===== src/rtl/gamepad_pkg.sv =====
// gamepad_pkg: shared types and constants for the NES-style controller poller.
//   state_t          - poller FSM state encoding (IDLE, LATCH, LOW, HIGH, COMMIT)
//   BTN_A..BTN_RIGHT - bit positions of each button in the pad1/pad2 bytes
//   LFSR_SEED/TAPS   - Galois LFSR constants used when GAMEPAD_LFSR_EN is defined
//   max_u()          - helper for sizing the shared phase counter
package gamepad_pkg;

    typedef logic [2:0] state_t;

    localparam state_t IDLE   = 3'd0;
    localparam state_t LATCH  = 3'd1;
    localparam state_t LOW    = 3'd2;
    localparam state_t HIGH   = 3'd3;
    localparam state_t COMMIT = 3'd4;

    // Controllers shift buttons out in this order; first sampled bit lands in bit 0.
    localparam logic [2:0] BTN_A      = 3'd0;
    localparam logic [2:0] BTN_B      = 3'd1;
    localparam logic [2:0] BTN_SELECT = 3'd2;
    localparam logic [2:0] BTN_START  = 3'd3;
    localparam logic [2:0] BTN_UP     = 3'd4;
    localparam logic [2:0] BTN_DOWN   = 3'd5;
    localparam logic [2:0] BTN_LEFT   = 3'd6;
    localparam logic [2:0] BTN_RIGHT  = 3'd7;

    localparam logic [15:0] LFSR_SEED = 16'hACE1;
    localparam logic [15:0] LFSR_TAPS = 16'hB400;

    function automatic int unsigned max_u(input int unsigned a, input int unsigned b);
        return (a > b) ? a : b;
    endfunction

endpackage


===== src/rtl/gamepad_if.sv =====
// gamepad_if: bundle of the poller's results as seen by the bus adapter.
//   pad1, pad2 - last complete button frames, 1 = pressed
//   random     - pseudo-random byte (00 when the LFSR is not built)
//   pad_valid  - one-cycle pulse when pad1/pad2 update
//   busy       - poller is inside a frame
// master: driven by gamepad_poller; slave: read by the adapter.
interface gamepad_if;

    logic [7:0] pad1;
    logic [7:0] pad2;
    logic [7:0] random;
    logic       pad_valid;
    logic       busy;

    modport master (
        output pad1,
        output pad2,
        output random,
        output pad_valid,
        output busy
    );

    modport slave (
        input pad1,
        input pad2,
        input random,
        input pad_valid,
        input busy
    );

endinterface


===== src/rtl/gamepad_sync.sv =====
// gamepad_sync: two-flop synchroniser for one asynchronous controller data line.
//   clk   - system clock
//   rst_n - asynchronous active-low reset; output resets to 1 (line idle, buttons released)
//   d     - asynchronous input
//   q     - synchronised output
module gamepad_sync (
    input  logic clk,
    input  logic rst_n,
    input  logic d,
    output logic q
);

    logic meta_q;
    logic sync_q;

    always_ff @(posedge clk or negedge rst_n) begin
        if (!rst_n) begin
            meta_q <= 1'b1;
            sync_q <= 1'b1;
        end else begin
            meta_q <= d;
            sync_q <= meta_q;
        end
    end

    assign q = sync_q;

endmodule


===== src/rtl/gamepad_poller.sv =====
// gamepad_poller: polls two NES-style serial controllers and holds the last full frame.
// Parameters:
//   DIV      - cycles per pad_latch pulse and per pad_clk half-phase (>= 4)
//   POLL_GAP - idle cycles between frames
// Ports:
//   clk                  - system clock, rising edge
//   _MR                  - asynchronous active-low reset
//   pad1_data, pad2_data - asynchronous active-low serial data from the controllers
//   pad_latch            - parallel-load strobe to both controllers
//   pad_clk              - shift clock to both controllers
//   bus                  - gamepad_if master: pad1, pad2, random, pad_valid, busy
// Build option: GAMEPAD_LFSR_EN adds a 16-bit Galois LFSR driving bus.random.
module gamepad_poller
    import gamepad_pkg::*;
#(
    parameter int unsigned DIV      = 8,
    parameter int unsigned POLL_GAP = 1000
) (
    input  logic       clk,
    input  logic       _MR,
    input  logic       pad1_data,
    input  logic       pad2_data,
    output logic       pad_latch,
    output logic       pad_clk,
    gamepad_if.master  bus
);

    // One phase counter shared by every state, wide enough for the longer interval.
    localparam int unsigned          CNT_W    = $clog2(max_u(DIV, POLL_GAP));
    localparam logic [CNT_W-1:0]     DIV_LAST = CNT_W'(DIV - 1);
    localparam logic [CNT_W-1:0]     GAP_LAST = CNT_W'(POLL_GAP - 1);

    logic pad1_sync;
    logic pad2_sync;

    gamepad_sync u_sync1 (
        .clk   (clk),
        .rst_n (_MR),
        .d     (pad1_data),
        .q     (pad1_sync)
    );

    gamepad_sync u_sync2 (
        .clk   (clk),
        .rst_n (_MR),
        .d     (pad2_data),
        .q     (pad2_sync)
    );

    state_t           state_q, state_d;
    logic [CNT_W-1:0] cnt_q, cnt_d;
    logic [2:0]       idx_q, idx_d;
    logic [7:0]       sr1_q, sr1_d;
    logic [7:0]       sr2_q, sr2_d;
    logic [7:0]       pad1_q, pad2_q;
    logic             valid_q, latch_q, pclk_q, busy_q;

    always_comb begin
        state_d = state_q;
        cnt_d   = cnt_q + CNT_W'(1);
        idx_d   = idx_q;
        sr1_d   = sr1_q;
        sr2_d   = sr2_q;
        case (state_q)
            IDLE: begin
                if (cnt_q == GAP_LAST) begin
                    state_d = LATCH;
                    cnt_d   = '0;
                end
            end
            LATCH: begin
                if (cnt_q == DIV_LAST) begin
                    state_d = LOW;
                    cnt_d   = '0;
                    idx_d   = 3'd0;
                end
            end
            LOW: begin
                // Sample at the end of the low phase so data has settled through the sync.
                if (cnt_q == DIV_LAST) begin
                    sr1_d[idx_q] = ~pad1_sync;
                    sr2_d[idx_q] = ~pad2_sync;
                    state_d      = HIGH;
                    cnt_d        = '0;
                end
            end
            HIGH: begin
                if (cnt_q == DIV_LAST) begin
                    cnt_d = '0;
                    if (idx_q == BTN_RIGHT) begin
                        state_d = COMMIT;
                    end else begin
                        idx_d   = idx_q + 3'd1;
                        state_d = LOW;
                    end
                end
            end
            COMMIT: begin
                state_d = IDLE;
                cnt_d   = '0;
            end
            default: begin
                state_d = IDLE;
                cnt_d   = '0;
            end
        endcase
    end

    always_ff @(posedge clk or negedge _MR) begin
        if (!_MR) begin
            state_q <= IDLE;
            cnt_q   <= '0;
            idx_q   <= 3'd0;
            sr1_q   <= 8'h00;
            sr2_q   <= 8'h00;
            pad1_q  <= 8'h00;
            pad2_q  <= 8'h00;
            valid_q <= 1'b0;
            latch_q <= 1'b0;
            pclk_q  <= 1'b0;
            busy_q  <= 1'b0;
        end else begin
            state_q <= state_d;
            cnt_q   <= cnt_d;
            idx_q   <= idx_d;
            sr1_q   <= sr1_d;
            sr2_q   <= sr2_d;
            // Both bytes move together so the adapter never sees a half-updated frame.
            if (state_q == COMMIT) begin
                pad1_q <= sr1_q;
                pad2_q <= sr2_q;
            end
            valid_q <= (state_q == COMMIT);
            // Decoded from next state so these flops line up with state_q.
            latch_q <= (state_d == LATCH);
            pclk_q  <= (state_d == HIGH);
            busy_q  <= (state_d != IDLE);
        end
    end

    assign pad_latch     = latch_q;
    assign pad_clk       = pclk_q;
    assign bus.pad1      = pad1_q;
    assign bus.pad2      = pad2_q;
    assign bus.pad_valid = valid_q;
    assign bus.busy      = busy_q;

`ifdef GAMEPAD_LFSR_EN
    logic [15:0] lfsr_q;

    // Right-shifting Galois form; a nonzero seed keeps the state nonzero forever.
    always_ff @(posedge clk or negedge _MR) begin
        if (!_MR) begin
            lfsr_q <= LFSR_SEED;
        end else begin
            lfsr_q <= {1'b0, lfsr_q[15:1]} ^ (lfsr_q[0] ? LFSR_TAPS : 16'h0000);
        end
    end

    assign bus.random = lfsr_q[7:0];
`else
    assign bus.random = 8'h00;
`endif

endmodule


===== src/flat_wrapper.sv =====
// flat-port wrapper written by rule: the top's interface ports become plain ports
module gamepad_poller_flat import gamepad_pkg::*;
#(
    parameter int unsigned DIV      = 8,
    parameter int unsigned POLL_GAP = 1000
)
  (clk, _MR, pad1_data, pad2_data, pad_latch, pad_clk, bus_pad1, bus_pad2, bus_random, bus_pad_valid, bus_busy);
  gamepad_if bus_i ();
  input  logic clk;
  input  logic _MR;
  input  logic pad1_data;
  input  logic pad2_data;
  output logic pad_latch;
  output logic pad_clk;
  output wire logic [$bits(bus_i.pad1)-1:0] bus_pad1;
  output wire logic [$bits(bus_i.pad2)-1:0] bus_pad2;
  output wire logic [$bits(bus_i.random)-1:0] bus_random;
  output wire logic [$bits(bus_i.pad_valid)-1:0] bus_pad_valid;
  output wire logic [$bits(bus_i.busy)-1:0] bus_busy;
  assign bus_pad1 = bus_i.pad1;
  assign bus_pad2 = bus_i.pad2;
  assign bus_random = bus_i.random;
  assign bus_pad_valid = bus_i.pad_valid;
  assign bus_busy = bus_i.busy;
  gamepad_poller #(.DIV(DIV), .POLL_GAP(POLL_GAP)) u_core (.clk(clk), ._MR(_MR), .pad1_data(pad1_data), .pad2_data(pad2_data), .pad_latch(pad_latch), .pad_clk(pad_clk), .bus(bus_i));
endmodule

===== config.mk =====
export PLATFORM = ihp-sg13g2
export DESIGN_NAME = gamepad_poller_flat
export DESIGN_NICKNAME = d
export VERILOG_FILES = /design/src/rtl/gamepad_pkg.sv /design/src/rtl/gamepad_if.sv /design/src/rtl/gamepad_sync.sv /design/src/rtl/gamepad_poller.sv /design/src/flat_wrapper.sv
export SDC_FILE = /design/constraint.sdc
export NUM_CORES = 1
export LEC_CHECK = 0
export ABC_CLOCK_PERIOD_IN_PS = 2550
export BUFFER_PORTS_ARGS = -buffer_cell sg13g2_buf_1
export CAP_MARGIN = 20
export CELL_PAD_IN_SITES_DETAIL_PLACEMENT = 0
export CELL_PAD_IN_SITES_GLOBAL_PLACEMENT = 2
export CORE_MARGIN = 25
export CORE_UTILIZATION = 45
export CTS_BUF_LIST = sg13g2_buf_4 sg13g2_buf_8
export CTS_CLUSTER_SIZE = 5
export DETAILED_ROUTE_END_ITERATION = 8
export GPL_ROUTABILITY_DRIVEN = 0
export GPL_TIMING_DRIVEN = 0
export PLACE_DENSITY = 0.95
export RECOVER_POWER = 25
export SLEW_MARGIN = 10
export SYNTH_ARGS = -nofsm -noshare
export SYNTH_HDL_FRONTEND = slang
export SYNTH_SLANG_ARGS = --single-unit

===== constraint.sdc =====
create_clock -name clk -period 2.55 [get_ports clk]
set_clock_uncertainty 0.05 [all_clocks]
set_input_delay 0.255 -clock clk [delete_from_list [all_inputs] [get_ports clk]]
set_output_delay 0.255 -clock clk [all_outputs]
set_load 0.01 [all_outputs]

# After elaboration in Yosys (flattened, before gate mapping)
# Index checks and enable logic that the tools add are counted.
# Widths: inputs -> output; s select.
word_totals:
  regBits: 56
  input_bits: 4
  output_inout_bits: 28
  elab_cells: 57
op_classes:
  n_addsub: 2
  n_lt_le_gt_ge: 2
  n_eq_ne: 12
  mux: 17
  bitwise: 2
  n_reduce_logical: 7
ops:
  columns: ["op", "n"]
  rows:
  - ["$mux 3", 8]
  - ["$mux 10", 2]
  - ["$pmux 10 s2", 1]
  - ["$bwmux 8", 2]
  - ["$pmux 3 s4", 1]
  - ["$add 10x1->10 const B", 1]
  - ["$eq 10x10->1 const B", 1]
  - ["$eq 10x3->1 const B", 1]
  - ["$eq 3x2->1 const B", 3]
  - ["$eq 3x1->1 const B", 2]
  - ["$eq 3x3->1 const B", 2]
  - ["$pmux 3 s2", 1]
  - ["$lt 3x4->1 const B", 1]
  - ["$ne 2x1->1 const B", 2]
  - ["$reduce_and 4->1", 1]
  - ["$add 3x1->3 const B", 1]
  - ["$demux 1 s3", 1]
  - ["$ge 3x1->1 const B", 1]
  - ["$logic_not 3->1", 1]
  - ["$reduce_bool 3->1", 1]
  - ["$reduce_or 3->1", 1]
  - ["$ne 2x2->1 const B", 1]
  - ["$not 1->1", 2]
  - ["$reduce_and 2->1", 1]
  - ["other kinds (3)", 3]

# Longest topological paths before layout
# Gate-level depths: netlist of the first run.
logic_depth:
  ltp_word: 5
  depth_mapped: 6
  ltp_nobuf: 4

# By module
# A second synthesis of the first run with hierarchy kept.
unflattened:
  hier_cells: 200
  hier_area_um2: 4439.8
by_module_without_submodules:
  columns: ["mod", "instances", "cells_each", "area_each_um2", "seq_area_each_um2"]
  rows:
  - ["gamepad_poller", 1, 192, 4214.9, 2547.4]
  - ["gamepad_sync", 2, 4, 112.5, 98.0]

# Least setup slack after synthesis of the first run
# Ideal clock, no wire load.
synth_path:
  path_type: "flip-flop to flip-flop"
  start: "register u_core.cnt_q[4]"
  end: "register u_core.sr1_q[3]"
  setup_time_ps: 122
  t_arrival_ps: 977
  t_required_ps: 2378
  setup_slack_ps: 1400
  path_stages_with_launch: 6
  path_buffers: 1
  period_less_slack_ps: 1150
  path_cell_list: "dfrbpq_1 -> nor4_2 -> nand4_1 -> buf_4 -> nor4_2 -> mux2_1"
synth_via:
  elab_chain_cells: 2
synth_lines:
  columns: ["item", "line_no", "rtl"]
  rows:
  - ["start: declaration", "gamepad_poller.sv:51", "logic [CNT_W-1:0] cnt_q, cnt_d;"]
  - ["start signal: assignment", "gamepad_poller.sv:124", "cnt_q <= cnt_d;"]
  - ["$eq 10x3->1", "gamepad_poller.sv:80", "if (cnt_q == DIV_LAST) begin"]
  - ["$reduce_and 2->1 (no line)", null, null]
  - ["end signal: assignment", "gamepad_poller.sv:126", "sr1_q <= sr1_d;"]
  - ["end: declaration", "gamepad_poller.sv:53", "logic [7:0] sr1_q, sr1_d;"]
# Every way passes these cells.
# A chain may end at the register's enable or synchronous reset.

# Worst setup path in the final report of the first run
layout_path:
  start: "register u_core.cnt_q[3]"
  end: "register u_core.sr1_q[6]"
# The elaborated chain is that of the path after synthesis.

==> impl_metrics.env, run 1 <==
export IMPL_p_per_area_nw_per_um2=305
export IMPL_finalSetupViolCount=0
export IMPL_vias=1502
export IMPL_max_vdd_ir_drop_v=0.00137
export IMPL_die_y_um=150
export IMPL_startpoint_type="flop"
export IMPL_avgRoutedWirePerCell_um=25.5
export IMPL_globalRoute_busiestLayer="Metal2"
export IMPL_fillers=517
export IMPL_clk_latency_ns=0.23
export IMPL_grt_usage=0.0428
export IMPL_ff2ff_setup_slack_ns=1.21
export IMPL_drc=0
export IMPL_fin_crit_sh=0.524
export IMPL_path_cells="buf_2 -> buf_1 -> inv_1 -> nand4_1 -> buf_4 -> nor4_2 -> mux2_1"
export IMPL_fin_crit_ns=1.34
export IMPL_drv_fanout=0
export IMPL_layout_commonest_cell="dfrbpq_1"
export IMPL_wl_um=6470
export IMPL_ys_seq_elements=56
export IMPL_pre_cts_ws_ns=1.21
export IMPL_core_um2=9340
export IMPL_synth_compound_area_share=0.0264
export IMPL_drv_cap=0
export IMPL_antenna_found_initial=0
export IMPL_dr_first_iter_drc_count=46
export IMPL_path_clk_slew_ns=0.05
export IMPL_seqPwrFrac=0.786
export IMPL_cts_buffers=9
export IMPL_synthXorXnorAreaFrac=0.0260
export IMPL_ys_flop_type="dfrbpq_1"
export IMPL_area_growth_pct=10.1
export IMPL_max_freq_ghz=0.749
export IMPL_dp_hpwl_um=5010
export IMPL_crit_type="reg2reg"
export IMPL_final_cell_mix="56 x dfrbpq_1, 46 x buf_1, 34 x mux2_1"
export IMPL_hold_viol=0
export IMPL_end_kind="flop"
export IMPL_seq_area_frac_synth=0.614
export IMPL_use_metal2=0.106
export IMPL_critical_path_max_stage_delay_ns=0.20
export IMPL_syn_avg_cell_area_um2=22.2
export IMPL_cts_tree="done"
export IMPL_synth_area_mux_share=0.138
export IMPL_grt_max_degree=9
export IMPL_die_w_um=150
export IMPL_path_max_fanout=8
export IMPL_hold_class="in2reg"
export IMPL_ant_nets=0
export IMPL_first_global_vias=1614
export IMPL_pwr_share_clk=0.200
export IMPL_cts_resized=0
export IMPL_cts_root_buf="buf_4"
export IMPL_io_buffers=23
export IMPL_cts_setup_buffers=0
export IMPL_fin_tns_setup_ns=0
export IMPL_yosysWarnings=1
export IMPL_final_max_slew_viol_count=0
export IMPL_sw_frac_of_total=0.125
export IMPL_clock_path_buffers=2
export IMPL_static_leakage_power_nw=298
export IMPL_drive_gt1_frac=0.0984
export IMPL_synth_comb_area_leader="simple AND/OR/NAND/NOR gates"
export IMPL_p_int_w=0.00131
export IMPL_grt_util_metal4=0
export IMPL_metal3_usage=0.0692
export IMPL_crit_arrival_ns=1.40
export IMPL_cts_max_level=3
export IMPL_grt_pass1_wl_um=10400
export IMPL_syn_inst=201
export IMPL_overflow=0
export IMPL_setup_slack_ns=1.21
export IMPL_drt_pre_antenna_iters=4
export IMPL_synth_area_um2=4470
export IMPL_ys_types=28
export IMPL_p_comb_frac=0.014
export IMPL_critPathSlowestCell="nor4_2"
export IMPL_finalNetCount=260
export IMPL_die_area_um2=22400
export IMPL_start_util=0.478
export IMPL_yosys_area_share_simple=0.152
export IMPL_status="finished, final reports clean"
export IMPL_vias_per_cell=5.91
export IMPL_num_rows=25
export IMPL_cp_data_required_time_ns=2.62
export IMPL_maxSlewHeadroom=0.908
export IMPL_io_pins=32
export IMPL_p_sw_w=0.000188
export IMPL_rsz0062_at_grt="no"
export IMPL_clock_sinks=56
export IMPL_hold_buffers=0
export IMPL_nWellTaps=0
export IMPL_antenna_cells=0
export IMPL_tightest_slew_ns=0.231
power groups by stage:
stage | clock network (W) | registers (W) | logic (W)
after global routing | 0.000344 | 0.00118 | 0.0000237
after floorplan | 0 | 0.00120 | 0.00000485
after detailed placement | 0 | 0.00120 | 0.0000201
final | 0.000300 | 0.00118 | 0.0000204
after CTS | 0.000311 | 0.00118 | 0.0000201
after global placement | 0 | 0.00120 | 0.0000163
critical path, delay by kind of cell, from the launching register on:
kind	cells	cell delay, ns
mux	1	0.20
buf+inv	4	0.46
simple gates	2	0.34
flops	1	0.17
area by class of cell:
class                           count  area [um2]  share of cell area
Timing Repair Buffer               37         269              0.0546
Sequential cell                    56        2740               0.558
Multi-Input combinational cell    119        1530               0.311
Buffer                             15         131              0.0266
Tie cell                            8        58.1              0.0118
Inverter                           10        54.4              0.0111
Clock buffer                        9         131              0.0266
cell families after synthesis:
group | after synthesis
AOI/OAI and AO/OA | 12
DFF | 56
other | 1
buffers and inverters | 25
xor gates and xnor gates | 8
muxes | 34
and+or+nand+nor | 65
sequential cells by signal (all words and copies together), names as in the netlist, 3 cells and up:
register	count
u_core.cnt_q	10
u_core.bus.pad2	8
u_core.sr1_q	8
u_core.sr2_q	8
u_core.bus.pad1	8
u_core.state_q	3
u_core.idx_q	3
cells in the mapped netlist, drive strengths merged, types with 2 or more instances:
| library cell | count | area, um2 |
|---|---|---|
| dfrbpq | 56 | 2740 |
| mux2 | 34 | 617 |
| nor2 | 16 | 116 |
| buf | 15 | 131 |
| inv | 10 | 54.4 |
| nand2 | 10 | 72.6 |
| nor4 | 8 | 174 |
| nand4 | 7 | 76.2 |
| nand3 | 6 | 54.4 |
| a21oi | 5 | 45.4 |
| nor3 | 5 | 45.4 |
| xnor2 | 5 | 72.6 |
| a22oi | 3 | 32.5 |
| and2 | 3 | 27.2 |
| nand2b | 3 | 32.7 |
| o21ai | 3 | 27.2 |
| xor2 | 3 | 43.5 |
| or2 | 2 | 18.1 |
layer usage:
metal   wire length [um]  vias to the layer above
Metal4               116                        0
Metal3              2950                       19
Metal5                 0                        -
Metal2              3410                      645
Metal1                 -                      838
worst paths after layout:
check / startpoint / endpoint / cells after the start
max: u_core.cnt_q[3] / u_core.sr1_q[6] / 7
min: pad1_data / u_core.u_sync1.meta_q / 2
max reg2reg: u_core.cnt_q[3] / u_core.sr1_q[6] / 7
min reg2reg: u_core.u_sync2.meta_q / u_core.u_sync2.q / 0
max in group asynchronous: _MR / u_core.bus.pad1[4] / 4
min in group asynchronous: _MR / u_core.u_sync1.q / 2
through the flow:
stage / std cells / hold slack [ns] / utilization / cell area, um2 / power, W
CTS: 254 / 0.0607 / 0.526 / 4920 / 0.00151
detailed placement: 245 / 0.135 / 0.512 / 4780 / 0.00122
global placement: 231 / 0.135 / 0.501 / 4680 / 0.00121
finish: 254 / 0.0730 / 0.526 / 4920 / 0.00150
floorplan: 208 / 0.134 / - / 4520 / 0.00120
global route: 254 / 0.0545 / 0.526 / 4920 / 0.00155
Power figures use the tool's default switching activity.
==> inputs of run 2 (changes only) <==
--- a/config.mk
+++ b/config.mk
@@ -5,19 +5,19 @@
 export SDC_FILE = /design/constraint.sdc
 export NUM_CORES = 1
 export LEC_CHECK = 0
-export ABC_CLOCK_PERIOD_IN_PS = 2550
+export ABC_CLOCK_PERIOD_IN_PS = 1300
 export BUFFER_PORTS_ARGS = -buffer_cell sg13g2_buf_1
 export CAP_MARGIN = 20
 export CELL_PAD_IN_SITES_DETAIL_PLACEMENT = 0
 export CELL_PAD_IN_SITES_GLOBAL_PLACEMENT = 2
 export CORE_MARGIN = 25
-export CORE_UTILIZATION = 45
+export CORE_UTILIZATION = 42
 export CTS_BUF_LIST = sg13g2_buf_4 sg13g2_buf_8
 export CTS_CLUSTER_SIZE = 5
 export DETAILED_ROUTE_END_ITERATION = 8
 export GPL_ROUTABILITY_DRIVEN = 0
 export GPL_TIMING_DRIVEN = 0
-export PLACE_DENSITY = 0.95
+export PLACE_DENSITY = 0.89
 export RECOVER_POWER = 25
 export SLEW_MARGIN = 10
 export SYNTH_ARGS = -nofsm -noshare
==> constraint.sdc (replaced) <==
create_clock -name clk -period 1.3 [get_ports clk]
set_clock_uncertainty 0.05 [all_clocks]
set_input_delay 0.13 -clock clk [delete_from_list [all_inputs] [get_ports clk]]
set_output_delay 0.13 -clock clk [all_outputs]
set_load 0.01 [all_outputs]
==> run 2 against run 1 <==
Effect of this change: combinational power grew 120%; clock-buffer cell count unchanged; global-route usage fell by 0.22 points; power grew 97%; cell count grew 1.6%; sequential power rose by 97%; first-iteration DRC count increased by 54%; hold slack gained 0.073 ns; clock power increased by 100%; critical path type unchanged; largest cell class unchanged; highest routed layer unchanged.
==> impl_metrics.env, run 2 (synthesis results as in run 1) <==
export IMPL_status="finished, final reports clean"
export IMPL_final_cell_mix="51 x dfrbpq_1, 44 x buf_1, 34 x mux2_1"
export IMPL_area_growth_pct=12.0
export IMPL_cp_data_required_time_ns=1.37
export IMPL_static_leakage_power_nw=336
export IMPL_antenna_found_initial=0
export IMPL_ff2ff_setup_slack_ns=0.08
export IMPL_vias=1557
export IMPL_p_per_area_nw_per_um2=592
export IMPL_cts_root_buf="buf_4"
export IMPL_clk_latency_ns=0.24
export IMPL_core_um2=10000
export IMPL_vias_per_cell=6.03
export IMPL_dp_hpwl_um=5020
export IMPL_place_area_um2=4780
export IMPL_cts_buffers=9
export IMPL_design_area_um2=5000
export IMPL_clock_path_buffers=2
export IMPL_cts_max_level=3
export IMPL_start_util=0.444
export IMPL_grt_usage=0.0406
export IMPL_drc=0
export IMPL_nWellTaps=0
export IMPL_hold_viol=0
export IMPL_dr_first_iter_drc_count=71
export IMPL_finalSetupViolCount=0
export IMPL_path_max_fanout=7
export IMPL_grt_pass1_wl_um=10500
export IMPL_routed_wl_metal3_um=3090
export IMPL_maxSlewHeadroom=0.904
export IMPL_layout_commonest_cell="dfrbpq_1"
export IMPL_overflow=0
export IMPL_fin_crit_sh=0.935
export IMPL_routedLengthmetal2_um=3380
export IMPL_ant_nets=0
export IMPL_rsz0062_at_grt="no"
export IMPL_clock_sinks=56
export IMPL_hold_class="reg2reg"
export IMPL_wl_um=6540
export IMPL_drive_gt1_frac=0.143
export IMPL_drt_pre_antenna_iters=4
export IMPL_crit_path_end="u_core.sr2_q[3]"
export IMPL_antenna_cells=0
export IMPL_max_vdd_ir_drop_v=0.00524
export IMPL_rr_worst_depth=5
export IMPL_cts_tree="done"
export IMPL_num_rows=26
export IMPL_final_max_slew_viol_count=0
export IMPL_largest_reg_flops=10
export IMPL_path_clk_slew_ns=0.06
export IMPL_end_kind="flop"
export IMPL_setup_slack_ns=0.0849
export IMPL_final_util=0.498
export IMPL_first_global_vias=1644
export IMPL_pre_cts_ws_ns=-0.0302
export IMPL_die_y_um=153
export IMPL_startpoint="u_core.cnt_q[0]"
export IMPL_io_pins=32
export IMPL_metal4WireLength_um=70
export IMPL_drv_fanout=0
export IMPL_grt_max_degree=9
export IMPL_reg2reg_from="u_core.cnt_q[0]"
export IMPL_die_w_um=153
export IMPL_crit_arrival_ns=1.29
export IMPL_drv_cap=0
export IMPL_r2r_end="u_core.sr2_q[3]"
export IMPL_startpoint_type="flop"
export IMPL_top_register="u_core.cnt_q"
export IMPL_max_freq_ghz=0.823
export IMPL_crit_type="reg2reg"
export IMPL_avgRoutedWirePerCell_um=25.3
export IMPL_finalNetCount=264
export IMPL_fin_crit_ns=1.22
export IMPL_die_area_um2=23400
export IMPL_tightest_slew_ns=0.241
export IMPL_io_buffers=23
## run 2: cell types whose count changed in the layout (fill, tap and decap cells not counted), moves of 2 or more
| cell | change |
|---|---|
| dfrbpq_2 | +5 |
| dfrbpq_1 | -5 |
| buf_2 | +2 |
| buf_1 | -2 |
| buf_4 | +2 |
| dlygate4sd3_1 | +2 |
## run 2: worst max-delay path: stages, from the launching register on
cell and delay, ns:
dfrbpq_2 0.22, and3_2 0.18, nand4_1 0.13, buf_4 0.13, nor4_2 0.18, mux2_1 0.20
## run 2: worst min-delay path by stage
stage | start | end | slack (ns) | depth (start not counted)
5_1_grt | u_core.u_sync1.meta_q | u_core.u_sync1.q | 0.15 | 0
6_report | u_core.u_sync1.meta_q | u_core.u_sync1.q | 0.15 | 0
3_3_place_gp | u_core.u_sync1.meta_q | u_core.u_sync1.q | 0.13 | 0
4_1_cts | u_core.u_sync1.meta_q | u_core.u_sync1.q | 0.15 | 0
2_1_floorplan | pad1_data | u_core.u_sync1.meta_q | 0.13 | 1
3_5_place_dp | u_core.u_sync1.meta_q | u_core.u_sync1.q | 0.13 | 0
## run 2: final cells by class
cell class,instances,area (um2)
clock buffers,9,131
plain buffers,15,131
repair buffers,41,334
multi-input cells,119,1540
tie cells,8,58.1
inverters,10,56.2
fillers,577,5050
flip-flops and latches,56,2750
## run 2: per-layer routing
layer	part of all wire	GRT usage	vias to the layer above
Metal1	-	-	847
Metal2	0.52	0.0987	694
Metal5	0	0	-
Metal4	0.011	0	0
Metal3	0.47	0.0670	16
## run 2: power by group
| group | internal [W] | switching (W) |
|---|---|---|
| combinational | 0.0000125 | 0.0000318 |
| clock | 0.000255 | 0.000345 |
| sequential | 0.00231 | 0.00000441 |
| total | 0.00258 | 0.000381 |
## run 2: repair_timing
| item | CTS | global route |
|---|---|---|
| resized for setup | 3 | 10 |
| setup buffers | 1 | 1 |
| hold endpoints to repair | 2 | 0 |
| setup endpoints to repair | 15 | 26 |
| pin swaps | 2 | 7 |
| hold buffers | 2 | 0 |
## run 2: stage by stage
step                      hold WS [ns]  total power (W)  instances  setup TNS [ns]
after CTS                        0.147          0.00298        257               0
after global routing             0.152          0.00304        258               0
final                            0.146          0.00296        258               0
after detailed placement         0.134          0.00239        245          -0.231
after floorplan                  0.131          0.00236        208               0
after global placement           0.135          0.00238        231          -22.89
==> inputs of run 3 (changes only) <==
--- a/config.mk
+++ b/config.mk
@@ -17,8 +17,7 @@
 export DETAILED_ROUTE_END_ITERATION = 8
 export GPL_ROUTABILITY_DRIVEN = 0
 export GPL_TIMING_DRIVEN = 0
-export PLACE_DENSITY = 0.89
-export RECOVER_POWER = 25
+export PLACE_DENSITY_LB_ADDON = 0.25
 export SLEW_MARGIN = 10
 export SYNTH_ARGS = -nofsm -noshare
 export SYNTH_HDL_FRONTEND = slang
==> run 3 against run 2 <==
Effect of this change: power barely moved; combinational power rose by 2%; register-to-register slack barely moved; highest routed layer unchanged.
==> impl_metrics.env, run 3 (synthesis results as in run 1) <==
export IMPL_clk_latency_ns=0.24
export IMPL_cts_max_level=3
export IMPL_grt_util_metal4=0
export IMPL_grt_usage=0.0427
export IMPL_cts_tree="done"
export IMPL_drv_cap=0
export IMPL_avgRoutedWirePerCell_um=26.5
export IMPL_dp_hpwl_um=5250
export IMPL_maxSlewHeadroom=0.907
export IMPL_layout_commonest_cell="dfrbpq_1"
export IMPL_whs_ns=0.147
export IMPL_hold_class="reg2reg"
export IMPL_drive_gt1_frac=0.138
export IMPL_p_per_area_nw_per_um2=591
export IMPL_static_leakage_power_nw=336
export IMPL_largest_reg_flops=10
export IMPL_rsz0062_at_grt="no"
export IMPL_cp_data_required_time_ns=1.37
export IMPL_tightest_slew_ns=0.234
export IMPL_overflow=0
export IMPL_startpoint_type="flop"
export IMPL_ant_nets=0
export IMPL_fin_crit_sh=0.937
export IMPL_clock_sinks=56
export IMPL_cts_buffers=9
export IMPL_status="finished, final reports clean"
export IMPL_core_um2=10000
export IMPL_start_util=0.444
export IMPL_die_y_um=153
export IMPL_path_clk_slew_ns=0.05
export IMPL_fin_tns_setup_ns=0
export IMPL_design_area_um2=5010
export IMPL_antenna_found_initial=0
export IMPL_grt_pass1_wl_um=11200
export IMPL_finalSetupViolCount=0
export IMPL_die_area_um2=23400
export IMPL_antenna_cells=0
export IMPL_nWellTaps=0
export IMPL_use_metal2=0.110
export IMPL_final_util=0.498
export IMPL_cts_root_buf="buf_4"
export IMPL_finalNetCount=267
export IMPL_vias_per_cell=5.93
export IMPL_final_max_slew_viol_count=0
export IMPL_max_freq_ghz=0.821
export IMPL_critPathSlowestCell="dfrbpq_2"
export IMPL_vias=1548
export IMPL_fin_crit_ns=1.22
export IMPL_final_cell_mix="52 x dfrbpq_1, 47 x buf_1, 34 x mux2_1"
export IMPL_wl_um=6920
export IMPL_final_cells=261
export IMPL_first_global_vias=1705
export IMPL_io_buffers=23
export IMPL_die_w_um=153
export IMPL_io_pins=32
export IMPL_top_register="u_core.cnt_q"
export IMPL_critical_path_max_stage_delay_ns=0.24
export IMPL_drc=0
export IMPL_crit_type="reg2reg"
export IMPL_drt_pre_antenna_iters=4
export IMPL_drv_fanout=0
export IMPL_path_cells="nand2b_1 -> nand2b_2 -> nor4_2 -> mux2_1"
export IMPL_area_growth_pct=12.1
export IMPL_hold_viol=0
export IMPL_max_vdd_ir_drop_v=0.00537
export IMPL_num_rows=26
export IMPL_end_kind="flop"
export IMPL_grt_max_degree=9
export IMPL_metal3_usage=0.0663
export IMPL_dp_cells=246
export IMPL_dr_first_iter_drc_count=51
export IMPL_clock_path_buffers=2
export IMPL_globalRoute_busiestLayer="Metal2"
export IMPL_crit_arrival_ns=1.29
export IMPL_place_area_um2=4790
export IMPL_path_max_fanout=8
-- run 3: path summary, 6_finish.rpt --
path | slack (ns) | startpoint | endpoint | cells past startpoint
worst min register to register | 0.15 | u_core.u_sync1.meta_q | u_core.u_sync1.q | 0
worst min-delay path | 0.15 | u_core.u_sync1.meta_q | u_core.u_sync1.q | 0
max in group asynchronous | 0.37 | _MR | u_core.u_sync1.q | 5
min in group asynchronous | 0.16 | _MR | u_core.sr1_q[3] | 2
worst max register to register | 0.08 | u_core.state_q[1] | u_core.sr2_q[3] | 4
worst max-delay path | 0.08 | u_core.state_q[1] | u_core.sr2_q[3] | 4
-- run 3: where the power goes --
| part | internal (W) | switching (W) |
|---|---|---|
| clock network | 0.000255 | 0.000343 |
| registers | 0.00231 | 0.00000524 |
| logic | 0.0000130 | 0.0000322 |
| total | 0.00258 | 0.000380 |
-- run 3: per-stage QoR --
step                setup slack (ns)  power (W)
finish                        0.0818    0.00296
global route                 0.00292    0.00305
CTS                          0.00360    0.00298
detailed placement           -0.0810    0.00239
global placement              -0.482    0.00238
floorplan                      0.150    0.00236
-- run 3: metal layers --
metal	wire [um]	vias to the layer above
Metal5	0	-
Metal4	50	0
Metal3	3040	7
Metal2	3830	693
Metal1	-	848
-- run 3: timing repair --
| item | CTS | global route |
|---|---|---|
| hold buffers | 2 | 0 |
| pin swaps | 3 | 8 |
| resized for setup | 4 | 6 |
| setup endpoints to repair | 15 | 24 |
| endpoints found under the hold margin | 2 | 0 |
| setup buffers | 1 | 3 |
-- run 3: critical path, delay by kind of cell, from the launching register on --
kind / cells / cell delay (ns)
flip-flops: 1 / 0.24
multiplexers: 1 / 0.20
AND/OR/NAND/NOR: 3 / 0.60
-- run 3: final cells by class --
class | count | area [um2]
plain buffers | 15 | 131
tie cells | 8 | 58.1
flip-flops and latches | 56 | 2750
multi-input cells | 119 | 1530
inverters | 10 | 56.2
repair buffers | 44 | 345
fillers | 575 | 5040
clock buffers | 9 | 131
